`src/rtl/mem_port_arbiter_pkg.sv`:
```
// Shared types for the fetch/data SRAM port arbiter.
package mem_arb_pkg;

  typedef enum logic [1:0] {PORT_NONE, PORT_I, PORT_D} port_sel_e;

  localparam logic [3:0] BE_WORD   = 4'b1111;
  localparam int         MAX_ADD_W = 30;

  typedef struct packed {
    logic                 we;
    logic                 re;
    logic [3:0]           ble;
    logic [MAX_ADD_W-1:0] add;
    logic [31:0]          d;
  } mem_req_t;

  // Byte address to word index; callers keep only the low bits they need.
  function automatic logic [MAX_ADD_W-1:0] word_of(input logic [31:0] addr);
    return MAX_ADD_W'(addr >> 2);
  endfunction

endpackage

```
`src/rtl/mem_port_arbiter_if.sv`:
```
// Fetch port, data port and SRAM side of the arbiter bundled as one bus.
interface mem_port_arbiter_if #(
  parameter int SIZE = 4096
);
  localparam int AW = $clog2(SIZE);

  logic          i_req_i;
  logic [31:0]   i_addr_i;
  logic          i_gnt_o;
  logic          i_rvalid_o;
  logic [31:0]   i_rdata_o;
  logic          i_err_o;

  logic          d_req_i;
  logic          d_we_i;
  logic [3:0]    d_be_i;
  logic [31:0]   d_addr_i;
  logic [31:0]   d_wdata_i;
  logic          d_gnt_o;
  logic          d_rvalid_o;
  logic [31:0]   d_rdata_o;
  logic          d_err_o;

  logic          mem_we_o;
  logic          mem_re_o;
  logic [3:0]    mem_ble_o;
  logic [31:0]   mem_d_o;
  logic [AW-1:0] mem_add_o;
  logic [31:0]   mem_d_i;

  modport slave (
    input  i_req_i, i_addr_i,
    output i_gnt_o, i_rvalid_o, i_rdata_o, i_err_o,
    input  d_req_i, d_we_i, d_be_i, d_addr_i, d_wdata_i,
    output d_gnt_o, d_rvalid_o, d_rdata_o, d_err_o,
    output mem_we_o, mem_re_o, mem_ble_o, mem_d_o, mem_add_o,
    input  mem_d_i
  );

  modport master (
    output i_req_i, i_addr_i,
    input  i_gnt_o, i_rvalid_o, i_rdata_o, i_err_o,
    output d_req_i, d_we_i, d_be_i, d_addr_i, d_wdata_i,
    input  d_gnt_o, d_rvalid_o, d_rdata_o, d_err_o,
    input  mem_we_o, mem_re_o, mem_ble_o, mem_d_o, mem_add_o,
    output mem_d_i
  );

endinterface

```
`src/rtl/mem_arb_resp_reg.sv`:
```
// Registered response (valid/data/error) for one requesting port.
module mem_arb_resp_reg (
  input  logic        clk,
  input  logic        rst_n,
  input  logic        gnt,
  input  logic        rd,
  input  logic        oor,
  input  logic [31:0] rdata_in,
  output logic        rvalid,
  output logic [31:0] rdata,
  output logic        err
);

  // Data and error hold while the port is idle; only valid drops.
  always_ff @(posedge clk or negedge rst_n) begin
    if (!rst_n) begin
      rvalid <= 1'b0;
      rdata  <= '0;
      err    <= 1'b0;
    end else if (gnt) begin
      rvalid <= 1'b1;
      rdata  <= rd ? rdata_in : '0;
      err    <= oor;
    end else begin
      rvalid <= 1'b0;
    end
  end

endmodule

```
`src/rtl/mem_port_arbiter.sv`:
```
// Single-port SRAM shared by instruction fetch and load/store, data-first with a fetch starvation guard.
module mem_port_arbiter
  import mem_arb_pkg::*;
#(
  parameter int SIZE         = 4096,
  parameter int STARVE_LIMIT = 2
) (
  input logic               clk_i,
  input logic               rst_ni,
  mem_port_arbiter_if.slave bus
);

  localparam int AW = $clog2(SIZE);
  localparam int CW = $clog2(STARVE_LIMIT + 1);
  localparam logic [CW-1:0] LIMIT = CW'(STARVE_LIMIT);

  port_sel_e     sel;
  mem_req_t      req;
  logic [CW-1:0] starve_cnt;
  logic          i_in_range;
  logic          d_in_range;
  logic          unused_add_hi;

  assign i_in_range = bus.i_addr_i < 32'(SIZE);
  assign d_in_range = bus.d_addr_i < 32'(SIZE);

  always_comb begin
    sel = PORT_NONE;
    if (bus.d_req_i && (!bus.i_req_i || starve_cnt < LIMIT)) begin
      sel = PORT_D;
    end else if (bus.i_req_i) begin
      sel = PORT_I;
    end
  end

  // Out-of-range grants leave the SRAM bus fully idle.
  always_comb begin
    req = '0;
    case (sel)
      PORT_I: begin
        if (i_in_range) begin
          req.re  = 1'b1;
          req.ble = BE_WORD;
          req.add = word_of(bus.i_addr_i);
        end
      end
      PORT_D: begin
        if (d_in_range) begin
          req.we  = bus.d_we_i;
          req.re  = !bus.d_we_i;
          req.ble = bus.d_be_i;
          req.add = word_of(bus.d_addr_i);
          req.d   = bus.d_we_i ? bus.d_wdata_i : '0;
        end
      end
      default: req = '0;
    endcase
  end

  assign bus.i_gnt_o   = (sel == PORT_I);
  assign bus.d_gnt_o   = (sel == PORT_D);
  assign bus.mem_we_o  = req.we;
  assign bus.mem_re_o  = req.re;
  assign bus.mem_ble_o = req.ble;
  assign bus.mem_d_o   = req.d;
  assign bus.mem_add_o = req.add[AW-1:0];
  assign unused_add_hi = ^req.add;

  always_ff @(posedge clk_i or negedge rst_ni) begin
    if (!rst_ni) begin
      starve_cnt <= '0;
    end else if (bus.i_req_i && sel != PORT_I) begin
      starve_cnt <= (starve_cnt >= LIMIT) ? starve_cnt : starve_cnt + CW'(1);
    end else begin
      starve_cnt <= '0;
    end
  end

  mem_arb_resp_reg u_i_resp (
    .clk      (clk_i),
    .rst_n    (rst_ni),
    .gnt      (sel == PORT_I),
    .rd       (i_in_range),
    .oor      (!i_in_range),
    .rdata_in (bus.mem_d_i),
    .rvalid   (bus.i_rvalid_o),
    .rdata    (bus.i_rdata_o),
    .err      (bus.i_err_o)
  );

  mem_arb_resp_reg u_d_resp (
    .clk      (clk_i),
    .rst_n    (rst_ni),
    .gnt      (sel == PORT_D),
    .rd       (d_in_range && !bus.d_we_i),
    .oor      (!d_in_range),
    .rdata_in (bus.mem_d_i),
    .rvalid   (bus.d_rvalid_o),
    .rdata    (bus.d_rdata_o),
    .err      (bus.d_err_o)
  );

endmodule

```
`src/flat_wrapper.sv`:
```
// flat-port wrapper written by rule: the top's interface ports become plain ports
module mem_port_arbiter_flat import mem_arb_pkg::*;
#(
  parameter int SIZE         = 4096,
  parameter int STARVE_LIMIT = 2
)
  (clk_i, rst_ni, bus_i_req_i, bus_i_addr_i, bus_i_gnt_o, bus_i_rvalid_o, bus_i_rdata_o, bus_i_err_o, bus_d_req_i, bus_d_we_i, bus_d_be_i, bus_d_addr_i, bus_d_wdata_i, bus_d_gnt_o, bus_d_rvalid_o, bus_d_rdata_o, bus_d_err_o, bus_mem_we_o, bus_mem_re_o, bus_mem_ble_o, bus_mem_d_o, bus_mem_add_o, bus_mem_d_i);
  mem_port_arbiter_if #(.SIZE(SIZE)) bus_i ();
  input logic clk_i;
  input logic rst_ni;
  input wire logic [$bits(bus_i.i_req_i)-1:0] bus_i_req_i;
  input wire logic [$bits(bus_i.i_addr_i)-1:0] bus_i_addr_i;
  output wire logic [$bits(bus_i.i_gnt_o)-1:0] bus_i_gnt_o;
  output wire logic [$bits(bus_i.i_rvalid_o)-1:0] bus_i_rvalid_o;
  output wire logic [$bits(bus_i.i_rdata_o)-1:0] bus_i_rdata_o;
  output wire logic [$bits(bus_i.i_err_o)-1:0] bus_i_err_o;
  input wire logic [$bits(bus_i.d_req_i)-1:0] bus_d_req_i;
  input wire logic [$bits(bus_i.d_we_i)-1:0] bus_d_we_i;
  input wire logic [$bits(bus_i.d_be_i)-1:0] bus_d_be_i;
  input wire logic [$bits(bus_i.d_addr_i)-1:0] bus_d_addr_i;
  input wire logic [$bits(bus_i.d_wdata_i)-1:0] bus_d_wdata_i;
  output wire logic [$bits(bus_i.d_gnt_o)-1:0] bus_d_gnt_o;
  output wire logic [$bits(bus_i.d_rvalid_o)-1:0] bus_d_rvalid_o;
  output wire logic [$bits(bus_i.d_rdata_o)-1:0] bus_d_rdata_o;
  output wire logic [$bits(bus_i.d_err_o)-1:0] bus_d_err_o;
  output wire logic [$bits(bus_i.mem_we_o)-1:0] bus_mem_we_o;
  output wire logic [$bits(bus_i.mem_re_o)-1:0] bus_mem_re_o;
  output wire logic [$bits(bus_i.mem_ble_o)-1:0] bus_mem_ble_o;
  output wire logic [$bits(bus_i.mem_d_o)-1:0] bus_mem_d_o;
  output wire logic [$bits(bus_i.mem_add_o)-1:0] bus_mem_add_o;
  input wire logic [$bits(bus_i.mem_d_i)-1:0] bus_mem_d_i;
  assign bus_i.i_req_i = bus_i_req_i;
  assign bus_i.i_addr_i = bus_i_addr_i;
  assign bus_i_gnt_o = bus_i.i_gnt_o;
  assign bus_i_rvalid_o = bus_i.i_rvalid_o;
  assign bus_i_rdata_o = bus_i.i_rdata_o;
  assign bus_i_err_o = bus_i.i_err_o;
  assign bus_i.d_req_i = bus_d_req_i;
  assign bus_i.d_we_i = bus_d_we_i;
  assign bus_i.d_be_i = bus_d_be_i;
  assign bus_i.d_addr_i = bus_d_addr_i;
  assign bus_i.d_wdata_i = bus_d_wdata_i;
  assign bus_d_gnt_o = bus_i.d_gnt_o;
  assign bus_d_rvalid_o = bus_i.d_rvalid_o;
  assign bus_d_rdata_o = bus_i.d_rdata_o;
  assign bus_d_err_o = bus_i.d_err_o;
  assign bus_mem_we_o = bus_i.mem_we_o;
  assign bus_mem_re_o = bus_i.mem_re_o;
  assign bus_mem_ble_o = bus_i.mem_ble_o;
  assign bus_mem_d_o = bus_i.mem_d_o;
  assign bus_mem_add_o = bus_i.mem_add_o;
  assign bus_i.mem_d_i = bus_mem_d_i;
  mem_port_arbiter #(.SIZE(SIZE), .STARVE_LIMIT(STARVE_LIMIT)) u_core (.clk_i(clk_i), .rst_ni(rst_ni), .bus(bus_i));
endmodule
```
`config.mk`:
```
export PLATFORM = asap7
export DESIGN_NAME = mem_port_arbiter_flat
export DESIGN_NICKNAME = d
export VERILOG_FILES = /design/src/rtl/mem_port_arbiter_pkg.sv /design/src/rtl/mem_port_arbiter_if.sv /design/src/rtl/mem_arb_resp_reg.sv /design/src/rtl/mem_port_arbiter.sv /design/src/flat_wrapper.sv
export SDC_FILE = /design/constraint.sdc
export NUM_CORES = 1
export LEC_CHECK = 0
export BUFFER_PORTS_ARGS = -buffer_cell BUFx2_ASAP7_75t_R
export CORE_UTILIZATION = 47
export CORNER = TC
export CTS_CLUSTER_SIZE = 10
export DETAILED_ROUTE_END_ITERATION = 10
export HOLD_SLACK_MARGIN = 10.0
export PLACE_DENSITY_LB_ADDON = 0.08
export SETUP_SLACK_MARGIN = 15.0
export SYNTH_ARGS = -nofsm -noshare
export SYNTH_HDL_FRONTEND = slang
export SYNTH_SLANG_ARGS = --single-unit
```
`constraint.sdc`:
```
# times in ps, capacitances in fF
create_clock -name clk_i -period 680 [get_ports clk_i]
set_input_delay 68 -clock clk_i [delete_from_list [all_inputs] [get_ports clk_i]]
set_output_delay 68 -clock clk_i [all_outputs]
set_load 0.5 [all_outputs]
```
==> results of run 1 <==
## registers in the layout (all words and copies together), names as in the netlist
register / cells
u_core.u_i_resp.err: 1
u_core.u_i_resp.rvalid: 1
u_core.starve_cnt: 2
u_core.u_i_resp.rdata: 32
u_core.u_d_resp.rdata: 32
u_core.u_d_resp.err: 1
u_core.u_d_resp.rvalid: 1
## report_power, final
group	total, mW	leakage (nW)	internal (mW)	switching, mW
Clock	0.0667	1.38	0.0228	0.0439
Sequential	0.0671	10.0	0.0670	0.000137
Combinational	0.0248	44.5	0.0113	0.0135
## cells in the final DEF, fill, tap and decap left out, drive strengths merged, types with 2 or more instances in the layout
master,netlist,routed
AO32,69,69
BUF,35,265
TIEHI,1,70
AO33,10,10
INV,74,79
TIELO,1,2
NOR2,3,3
AND3,35,35
OR4,9,9
DFFASRHQN,70,70
## area by class of cell
cell class	count	area, sq um	area share, %
clock buffers	10	0.860	1.22
clock inverters	5	0.408	0.579
inverters	74	3.24	4.59
multi-input cells	134	15.5	22.0
flip-flops and latches	70	26.5	37.6
well taps	74	2.16	3.06
tie cells	72	3.15	4.47
repair buffers	255	18.7	26.5
## worst max-delay path, stage by stage (launching register included)
cell	delay, ps
DFFASRHQNx1	65
AO21x1	21
BUFx3	45
NOR3x1	88
AO33x2	72
BUFx2	22
## how the worst min path moves through the flow
| stage | from | end | slack, ps | cells past startpoint |
|---|---|---|---|---|
| floorplan | rst_ni | u_core.starve_cnt[0]$_DFF_PN0_ | 47 | 0 |
| global placement | u_core.u_i_resp.err$_DFFE_PN0P_ | u_core.u_i_resp.err$_DFFE_PN0P_ | 57 | 1 |
| detailed placement | u_core.u_i_resp.err$_DFFE_PN0P_ | u_core.u_i_resp.err$_DFFE_PN0P_ | 58 | 1 |
| CTS | bus_i_req_i | u_core.starve_cnt[1]$_DFF_PN0_ | 15 | 2 |
| global route | bus_i_req_i | u_core.starve_cnt[0]$_DFF_PN0_ | 11 | 2 |
| finish | bus_i_req_i | u_core.starve_cnt[1]$_DFF_PN0_ | 16 | 2 |
## layer usage
layer	GRT usage [%]	share of wire [%]	vias to the layer above
M1	-	-	1677
M2	24.7	30	2382
M3	21.8	45	491
M4	6.23	17	146
M5	5.06	7.6	0
M6	0	0	0
M7	0	0	-
## stage by stage
stage,cell area [sq um],instances,setup WS [ps],hold slack (ps),util [%]
floorplan,51.8,385,365,46.8,-
global placement,69.2,679,232,57.3,68.3
detailed placement,69.2,679,227,57.9,68.3
CTS,70.5,694,225,14.9,69.5
global route,70.5,694,206,10.5,69.5
finish,70.5,694,224,16.1,69.5
## kinds of logic (layout without fill, tap and decap cells)
group / after synthesis / in the layout
AOI/OAI and AO/OA: 83 / 83
buffers and inverters: 109 / 344
DFF: 70 / 70
and+or+nand+nor: 51 / 51
other: 2 / 72
==> run_results.csv, run 1 <==
group,metric,value,unit
status,outcome,"finished, final reports clean",
detailed_routing,postRouteAntennaNets,0,
finish,n_fill_cell,572,
detailed_routing,wl,1.45,mm
worst_setup_path,worstSetupStartpoint,"u_core.starve_cnt[1]$_DFF_PN0_",
worst_setup_path,critical_path_arrival,388,ps
cts,cts_setup_buffers,0,
power,ir_worst_vdd,0.000911,V
detailed_routing,vias,4696,
synth,synth_fa_ha_area_share,0,%
global_route,grt_pass1_wl,2.23,mm
cts,clock-sinks,70,
worst_setup_path,start_kind,"register",
worst_setup_path,crit_fanout,35,
worst_setup_path,crit_type,"register to output pin",
synth,synth_seq_cells,70,
cts,insertion_delay,64,ps
power,totalPowerFinal,0.159,mW
detailed_routing,vias_per_cell,6.77,
worst_setup_path,r2r-end,"u_core.u_d_resp.rdata[29]$_DFFE_PN0P_",
die,die_area,148,sq um
synth,synthMostInstantiatedCell,"INVx1",
detailed_routing,first_pass_iters,4,
sta,rsz0062_at_grt,"no",
synth,async_flop_share,100,%
worst_setup_path,crit_required,612,ps
die,io_pins,257,
die,row_count,37,
cts,numCtsBuffers,9,
synth,synth-xor-area-share,0,%
sta,finalHoldViolCount,0,
global_route,grtUsageTotal,11.6,%
finish,layout-drive-gt1-share,54.5,%
synth,synth_compound_area_share,21.2,%
worst_setup_path,cp-end-kind,"output pin",
power,p_per_area,2250,nW/um^2
synth,synth_flop_cell,"DFFASRHQNx1",
synth,synth_top_area_share,54.5,%
synth,synth_cell_type_count,23,
sta,max-slew-margin-rel,13.0,%
sta,worst-slew-pin-transition,278,ps
synth,synth_warnings,1,
sta,finClkSkew,5.99,ps
cts,cts.clk_slew.worst_paths,35,ps
cts,cts_hold_buf,0,
global_route,grt_overflow_total,0,
placement,port_buffers,250,
sta,slew_violations,0,
sta,fmax,2.19,GHz
sta,period_share,67.1,%
placement,gp_congestion,0.574,
synth,synth_top_area_cell,"DFFASRHQNx1",
sta,period_needed,456,ps
die,core_area,101,sq um
worst_setup_path,worst-r2r-setup-slack,317,ps
finish,syn_to_final_growth,44.7,%
worst_hold_path,worstHoldPathType,"input pin to register",
detailed_routing,wl_m3,648,um
synth,netlist_top_cells_count,"74 x INVx1, 70 x DFFASRHQNx1, 45 x AO32x1",
finish,insertedDiodeCount,0,
synth,seq_area_frac_synth,54.5,%
cts,cts_tree,"built",
die,initial_utilization,48.0,%
die,die_w,12.2,um
detailed_routing,m4_length,254,um
detailed_routing,route.detailed.drc,0,
detailed_routing,drt_iter0_markers,105,
synth,syn_area_per_cell,0.155,sq um
synth,syn_area,48.7,sq um
placement,dp_hpwl,1.08,mm
power,p_leak,55.9,nW
synth,synth_area_leaders,"DFFASRHQNx1 54%, AO32x1 11%, AND3x2 6.7%, INVx1 6.6%, AO32x2 6.5%",
synth,syn_inst,315,
global_route,grt_max_degree,71,
cts,cts.htree.levels,3,
cts,clk_root_buffer_cell,"BUFx2",
detailed_routing,wirelength_m2,441,um
worst_setup_path,reg2regPathDepth,4,
cts,cts_resized,0,
worst_setup_path,r2r_start,"u_core.starve_cnt[1]$_DFF_PN0_",
finish,final_nets,753,
die,die_h,12.2,um
detailed_routing,wl_per_cell,2.10,um
worst_setup_path,crit_end,"bus_mem_add_o[0]",
run,drv_cap,0,
cts,clock_path_buffers,2,
global_route,grt_pass1_vias,4456,
synth,synth_comb_area_leader,"compound AO/OA/AOI/OAI gates",
synth,yosys.area_share.simple,10.6,%
sta,fin_tns_setup,0,ps
sta,setup_viol_count_final,0,
Power figures use the tool's default switching activity.
==> inputs of run 2 (changes only) <==
ABC_AREA = 1   (was default)
clock period = 480 ps   (was 680 ps; I/O delays follow)
==> run 2 against run 1 <==
Net effect: critical path depth unchanged; via count up 6.6%; worst hold slack worse by 3.8 ps; register-to-register slack worse by 190 ps.
==> run_results.csv, run 2 <==
group,metric,value,unit
global_route,grt_pass1_vias,5092,
synth,syn_area_per_cell,0.133,sq um
worst_setup_path,worst-r2r-setup-slack,122,ps
finish,seqCellArea,26.5,sq um
finish,n_fill_cell,687,
worst_setup_path,crit_fanout,11,
placement,dp_hpwl,1.17,mm
synth,netlist_top_cells_count,"150 x INVx1, 70 x DFFASRHQNx1, 47 x OAI21x1",
run,drv_cap,0,
sta,finClkSkew,3.21,ps
cts,cts_tree,"built",
finish,insertedDiodeCount,0,
placement,gp_congestion,0.577,
worst_setup_path,crit_family,"simple AND/OR/NAND/NOR gates",
synth,syn_area,59.5,sq um
power,ir_worst_vdd,0.00279,V
worst_setup_path,critical_path_arrival,366,ps
synth,synth_flop_cell,"DFFASRHQNx1",
power,p_switching,0.0915,mW
cts,insertion_delay,61,ps
finish,postLayoutCoreUtil,69.4,%
die,die_h,13.3,um
power,p_leak,66.3,nW
detailed_routing,route.detailed.drc,0,
sta,finalHoldViolCount,0,
synth,synth_top_area_share,44.6,%
global_route,grt_pass1_wl,2.38,mm
power,power_frac_comb,20.4,%
worst_setup_path,start_kind,"register",
synth,synth_comb_area_leader,"simple AND/OR/NAND/NOR gates",
detailed_routing,postRouteAntennaNets,0,
synth,synth_seq_cells,70,
synth,synth_top_area_cell,"DFFASRHQNx1",
finish,final_nets,931,
power,clock_power_share,43.2,%
sta,max-slew-margin-rel,32.3,%
sta,fmax,2.42,GHz
cts,numCtsBuffers,9,
sta,slew_violations,0,
die,die_w,13.3,um
finish,syn_to_final_growth,44.3,%
synth,synth_cell_type_count,20,
cts,cts.htree.levels,3,
worst_setup_path,slowest_stage,"NOR3x1",
worst_setup_path,reg2regPathDepth,5,
finish,layout-drive-gt1-share,39.0,%
detailed_routing,first_pass_iters,3,
synth,synth_area_leaders,"DFFASRHQNx1 45%, INVx1 11%, NOR3x1 9.4%, OAI21x1 9.2%, OAI22x1 7.8%",
die,die_area,176,sq um
cts,cts.clk_slew.worst_paths,22,ps
detailed_routing,vias,5004,
synth,syn_inst,447,
finish,multiInputGateArea,24.1,sq um
detailed_routing,vias_per_cell,5.68,
die,io_pins,257,
worst_setup_path,crit_chain,"AO21x1 > NOR3x1 > NAND2x1 > NAND2x1 > BUFx2",
sta,period_share,86.2,%
synth,async_flop_share,100,%
worst_setup_path,crit_type,"register to output pin",
finish,top_regs,"u_core.u_d_resp.rdata x32, u_core.u_i_resp.rdata x32, u_core.starve_cnt x2",
worst_setup_path,crit_required,432,ps
sta,fin_tns_setup,0,ps
sta,worst-slew-pin-transition,217,ps
power,p_seq_share,36.4,%
power,p_per_area,3060,nW/um^2
synth,synth-xor-area-share,0,%
cts,clock_path_buffers,2,
finish,final_common_cell,"BUFx2",
power,internal_power,0.171,mW
sta,rsz0062_at_grt,"no",
global_route,grt_max_degree,49,
worst_setup_path,cp-end-kind,"output pin",
synth,synth_fa_ha_area_share,0,%
cts,cts_setup_buffers,0,
die,row_count,41,
detailed_routing,wl_per_cell,1.69,um
synth,yosys.area_share.simple,23.1,%
sta,setup_viol_count_final,0,
cts,cts_resized,0,
die,core_area,124,sq um
sta,period_needed,414,ps
worst_setup_path,r2r-end,"u_core.u_i_resp.err$_DFFE_PN0P_",
placement,port_buffers,250,
worst_setup_path,crit_buf_inv,1,
finish,mostFrequentLayoutCells,"286 x BUFx2, 148 x INVx1, 70 x DFFASRHQNx1, 70 x TIEHIx1, 47 x OAI21x1",
synth,synthMostInstantiatedCell,"INVx1",
synth,synth_compound_area_share,17.4,%
cts,clock-sinks,70,
detailed_routing,wl,1.49,mm
global_route,grtUsageTotal,10.4,%
power,swShare,34.8,%
worst_setup_path,cpPeakStageDelay,71,ps
worst_setup_path,cpMostUsedCell,"NAND2x1",
status,outcome,"finished, final reports clean",
cts,clk_root_buffer_cell,"BUFx4",
synth,seq_area_frac_synth,44.6,%
synth,synth_warnings,1,
global_route,grt_overflow_total,0,
detailed_routing,drt_iter0_markers,45,
worst_hold_path,worstHoldPathType,"input pin to asynchronous set/reset pin",
worst_setup_path,r2r_start,"u_core.starve_cnt[1]$_DFF_PN0_",
die,initial_utilization,48.1,%
[run 2: cell types whose count changed in the layout (fill, tap and decap cells not counted), moves of 27 or more]
cell | before | now
BUFx2 | 259 | 286
AO32x1 | 45 | 0
OAI21x1 | 0 | 47
NAND2x1 | 0 | 45
NOR3x1 | 1 | 35
OAI22x1 | 0 | 32
INVx1 | 74 | 148
AND3x2 | 32 | 0
[run 2: metrics by stage]
step	hold slack (ps)	total power, mW	setup slack [ps]	instances	cell area (sq um)
after floorplan	26.8	0.123	211	517	62.6
after CTS	19.7	0.264	62.9	881	85.9
after global placement	57.8	0.147	119	831	81.8
final	12.4	0.263	66.4	881	85.9
after detailed placement	57.4	0.148	113	831	81.8
after global routing	17.1	0.273	50.0	881	85.9
[run 2: worst reg2reg max path: stages (launching register included)]
cell and delay, ps:
DFFASRHQNx1 66, AO21x1 32, NOR3x1 64, NAND2x1 86, BUFx6f 49, OA21x2 44
[run 2: per-layer routing]
metal  up-vias  track usage (%)  part of all wire [%]  routed length, um
M4         131             7.58                    16                233
M1        1950                -                     -                  -
M2        2531             18.6                    30                449
M7           -                0                     0                  0
M3         392             20.1                    46                686
M6           0                0                     0                  0
M5           0             5.69                   8.0                119
[run 2: how the worst max path moves through the flow]
stage / startpoint / to / slack [ps] / cells past startpoint
floorplan: u_core.starve_cnt[1]$_DFF_PN0_ / bus_mem_add_o[4] / 211 / 6
global placement: bus_i_req_i / u_core.u_i_resp.err$_DFFE_PN0P_ / 119 / 7
detailed placement: bus_i_req_i / u_core.u_i_resp.err$_DFFE_PN0P_ / 113 / 7
CTS: u_core.starve_cnt[1]$_DFF_PN0_ / bus_mem_re_o / 63 / 5
global route: u_core.starve_cnt[1]$_DFF_PN0_ / bus_mem_re_o / 50 / 5
finish: u_core.starve_cnt[1]$_DFF_PN0_ / bus_mem_re_o / 66 / 5
[run 2: cell type report]
cell class	instances	area share, %
Inverter	151	7.76
Clock buffer	13	1.65
Multi-Input combinational cell	199	28.0
Sequential cell	70	30.9
Tie cell	72	3.67
Clock inverter	3	0.255
Timing Repair Buffer	291	25.0
Tap cell	82	2.78
[run 2: cells by family after synthesis]
logic type | Yosys count
compound gates | 81
other cells | 2
buf+inv | 176
simple gates | 118
flops | 70
[run 2: repair_timing]
item / CTS / global route
hold buffers: 34 / 0
hold endpoints to repair: 67 / 0
endpoints found under the setup margin: 0 / 0
[run 2: power groups by stage]
stage / Combinational, mW / Clock, mW / Sequential [mW]
floorplan: 0.0239 / 0 / 0.0987
global placement: 0.0485 / 0 / 0.0987
detailed placement: 0.0489 / 0 / 0.0987
CTS: 0.0537 / 0.115 / 0.0956
global route: 0.0567 / 0.121 / 0.0956
finish: 0.0536 / 0.114 / 0.0956
==> inputs of run 3 (changes only) <==
ABC_CLOCK_PERIOD_IN_PS = 480   (was default)
REMOVE_ABC_BUFFERS = 1   (was default)
==> run 3 against run 2 <==
Net effect: maximum frequency shrank 3.0%; first-iteration DRC count is 73% higher; sequential power barely moved; clock power rose by 5%; non-clock buffer count up 1; critical path depth up 1; total power rose by 2.4%; register-to-register slack gained 36 ps; clock skew is essentially flat; critical endpoint unchanged; worst hold slack gained 3.4 ps; count of clock-buffer cells in the layout is 1 higher; final area rose by 0.27%.
==> run_results.csv, run 3 (synthesis results as in run 2) <==
group,metric,value,unit
status,outcome,"finished, final reports clean",
finish,top_regs,"u_core.u_d_resp.rdata x32, u_core.u_i_resp.rdata x32, u_core.starve_cnt x2",
worst_setup_path,critical_path_arrival,378,ps
sta,fin_tns_setup,0,ps
sta,whs,15.7,ps
detailed_routing,first_pass_iters,3,
sta,finClkSkew,3.21,ps
die,core_area,124,sq um
power,p_per_area,3130,nW/um^2
worst_setup_path,crit_type,"register to output pin",
global_route,grtUsageTotal,10.6,%
die,die_w,13.3,um
power,totalPowerFinal,0.269,mW
finish,final_common_cell,"BUFx2",
worst_setup_path,reg2regPathDepth,6,
power,p_leak,66.7,nW
worst_setup_path,worst-r2r-setup-slack,158,ps
die,row_count,41,
cts,cts.htree.levels,3,
finish,n_fill_cell,695,
die,initial_utilization,48.1,%
cts,cts.clk_slew.worst_paths,22,ps
detailed_routing,highest_layer,"M5",
detailed_routing,vias,4982,
sta,setup_viol_count_final,0,
cts,clock_path_buffers,2,
placement,pre_cts_ws,116,ps
worst_setup_path,crit_chain,"AO21x1 > NOR3x1 > NAND2x1 > BUFx6f > NAND2x1 > BUFx2",
cts,clock-sinks,70,
detailed_routing,drt_iter0_markers,78,
global_route,grt_overflow_total,0,
die,die_h,13.3,um
finish,final_nets,932,
worst_setup_path,cp-end-kind,"output pin",
placement,dpl_cell_area,81.9,sq um
worst_setup_path,crit_required,432,ps
die,die_area,176,sq um
sta,period_share,88.8,%
detailed_routing,postRouteAntennaNets,0,
worst_setup_path,crit_family,"simple AND/OR/NAND/NOR gates",
detailed_routing,wirelength_m2,462,um
sta,period_needed,426,ps
worst_setup_path,slowest_stage,"NOR3x1",
detailed_routing,wl_per_cell,1.69,um
finish,fin_area,86.1,sq um
cts,cts_tree,"built",
worst_setup_path,worstSetupStartpoint,"u_core.starve_cnt[1]$_DFF_PN0_",
detailed_routing,vias_per_cell,5.65,
global_route,grt_pass1_wl,2.41,mm
placement,port_buffers,250,
run,drv_cap,0,
sta,slew_violations,0,
worst_hold_path,worstHoldPathType,"input pin to asynchronous set/reset pin",
worst_setup_path,cp.depth,6,
worst_setup_path,cpPeakStageDelay,72,ps
cts,clk_root_buffer_cell,"BUFx4",
cts,numCtsBuffers,9,
detailed_routing,wl,1.49,mm
detailed_routing,route.detailed.drc,0,
worst_setup_path,r2r-end,"u_core.u_d_resp.rdata[29]$_DFFE_PN0P_",
finish,syn_to_final_growth,44.7,%
worst_setup_path,crit_end,"bus_mem_re_o",
sta,fmax,2.35,GHz
detailed_routing,m4_length,277,um
detailed_routing,wl_m3,654,um
worst_setup_path,crit_buf_inv,2,
placement,dp_hpwl,1.21,mm
finish,mostFrequentLayoutCells,"286 x BUFx2, 148 x INVx1, 70 x DFFASRHQNx1, 70 x TIEHIx1, 47 x OAI21x1",
sta,max-slew-margin-rel,27.2,%
worst_setup_path,start_kind,"register",
sta,rsz0062_at_grt,"no",
sta,setup_slack,53.7,ps
power,ir_worst_vdd,0.00212,V
cts,insertion_delay,61,ps
sta,worst-slew-pin-transition,233,ps
sta,finalHoldViolCount,0,
worst_setup_path,r2r_start,"u_core.starve_cnt[1]$_DFF_PN0_",
global_route,grt_max_degree,49,
global_route,grt_pass1_vias,5195,
cts,cts_resized,0,
die,io_pins,257,
finish,insertedDiodeCount,0,
worst_setup_path,cpMostUsedCell,"NAND2x1",
worst_setup_path,crit_fanout,25,
placement,gp_congestion,0.583,
finish,layout-drive-gt1-share,39.1,%
==> run 3: cell types whose count changed in the layout (fill, tap and decap cells not counted) <==
cell / change
BUFx10: +1
INVx4: +1
INVx3: -2
BUFx3: +1
==> run 3: repair_timing <==
action,in CTS,in global routing
hold buffers,34,0
setup buffers,0,0
endpoints found under the hold margin,67,0
==> run 3: worst reg2reg max path, stage by stage, from the launching register on <==
cell and delay, ps:
DFFASRHQNx1 65, OAI21x1 25, BUFx3 72, NOR2x1 35, NAND3x1 35, BUFx3 55
OAI21x1 27
==> run 3: report_power, final <==
| group | leakage [nW] | internal, mW | switching (mW) |
|---|---|---|---|
| Sequential | 10.0 | 0.0954 | 0.000203 |
| Combinational | 54.6 | 0.0219 | 0.0316 |
| Clock | 2.17 | 0.0620 | 0.0582 |
==> run 3: metal layers <==
metal / vias to the layer above / global-route usage (%)
M1: 1952 / -
M2: 2510 / 19.4
M3: 411 / 19.2
M4: 109 / 8.81
M5: 0 / 5.45
M6: 0 / 0
M7: - / 0
==> run 3: worst min path at each step <==
stage	from	to	slack (ps)	cells after the start
2_1_floorplan	rst_ni	u_core.starve_cnt[0]$_DFF_PN0_	27	0
4_1_cts	bus_i_req_i	u_core.starve_cnt[0]$_DFF_PN0_	21	3
3_3_place_gp	u_core.u_i_resp.rdata[20]$_DFFE_PN0P_	u_core.u_i_resp.rdata[20]$_DFFE_PN0P_	57	1
6_report	rst_ni	u_core.u_d_resp.rdata[14]$_DFFE_PN0P_	16	1
3_5_place_dp	u_core.u_i_resp.rdata[6]$_DFFE_PN0P_	u_core.u_i_resp.rdata[6]$_DFFE_PN0P_	58	1
5_1_grt	bus_i_req_i	u_core.starve_cnt[0]$_DFF_PN0_	20	3
==> run 3: final cells by class <==
cell class | count | area [sq um] | share of cell area, %
flip-flops and latches | 70 | 26.5 | 30.8
multi-input cells | 199 | 24.1 | 28.0
repair buffers | 292 | 21.5 | 25.0
inverters | 151 | 6.66 | 7.74
tie cells | 72 | 3.15 | 3.66
well taps | 82 | 2.39 | 2.78
clock buffers | 14 | 1.62 | 1.88
clock inverters | 2 | 0.160 | 0.186
==> run 3: stage by stage <==
stage / util, % / std cells
after floorplan: - / 492
after global placement: 66.2 / 832
after detailed placement: 66.2 / 832
after CTS: 69.6 / 882
after global routing: 69.6 / 882
final: 69.6 / 882
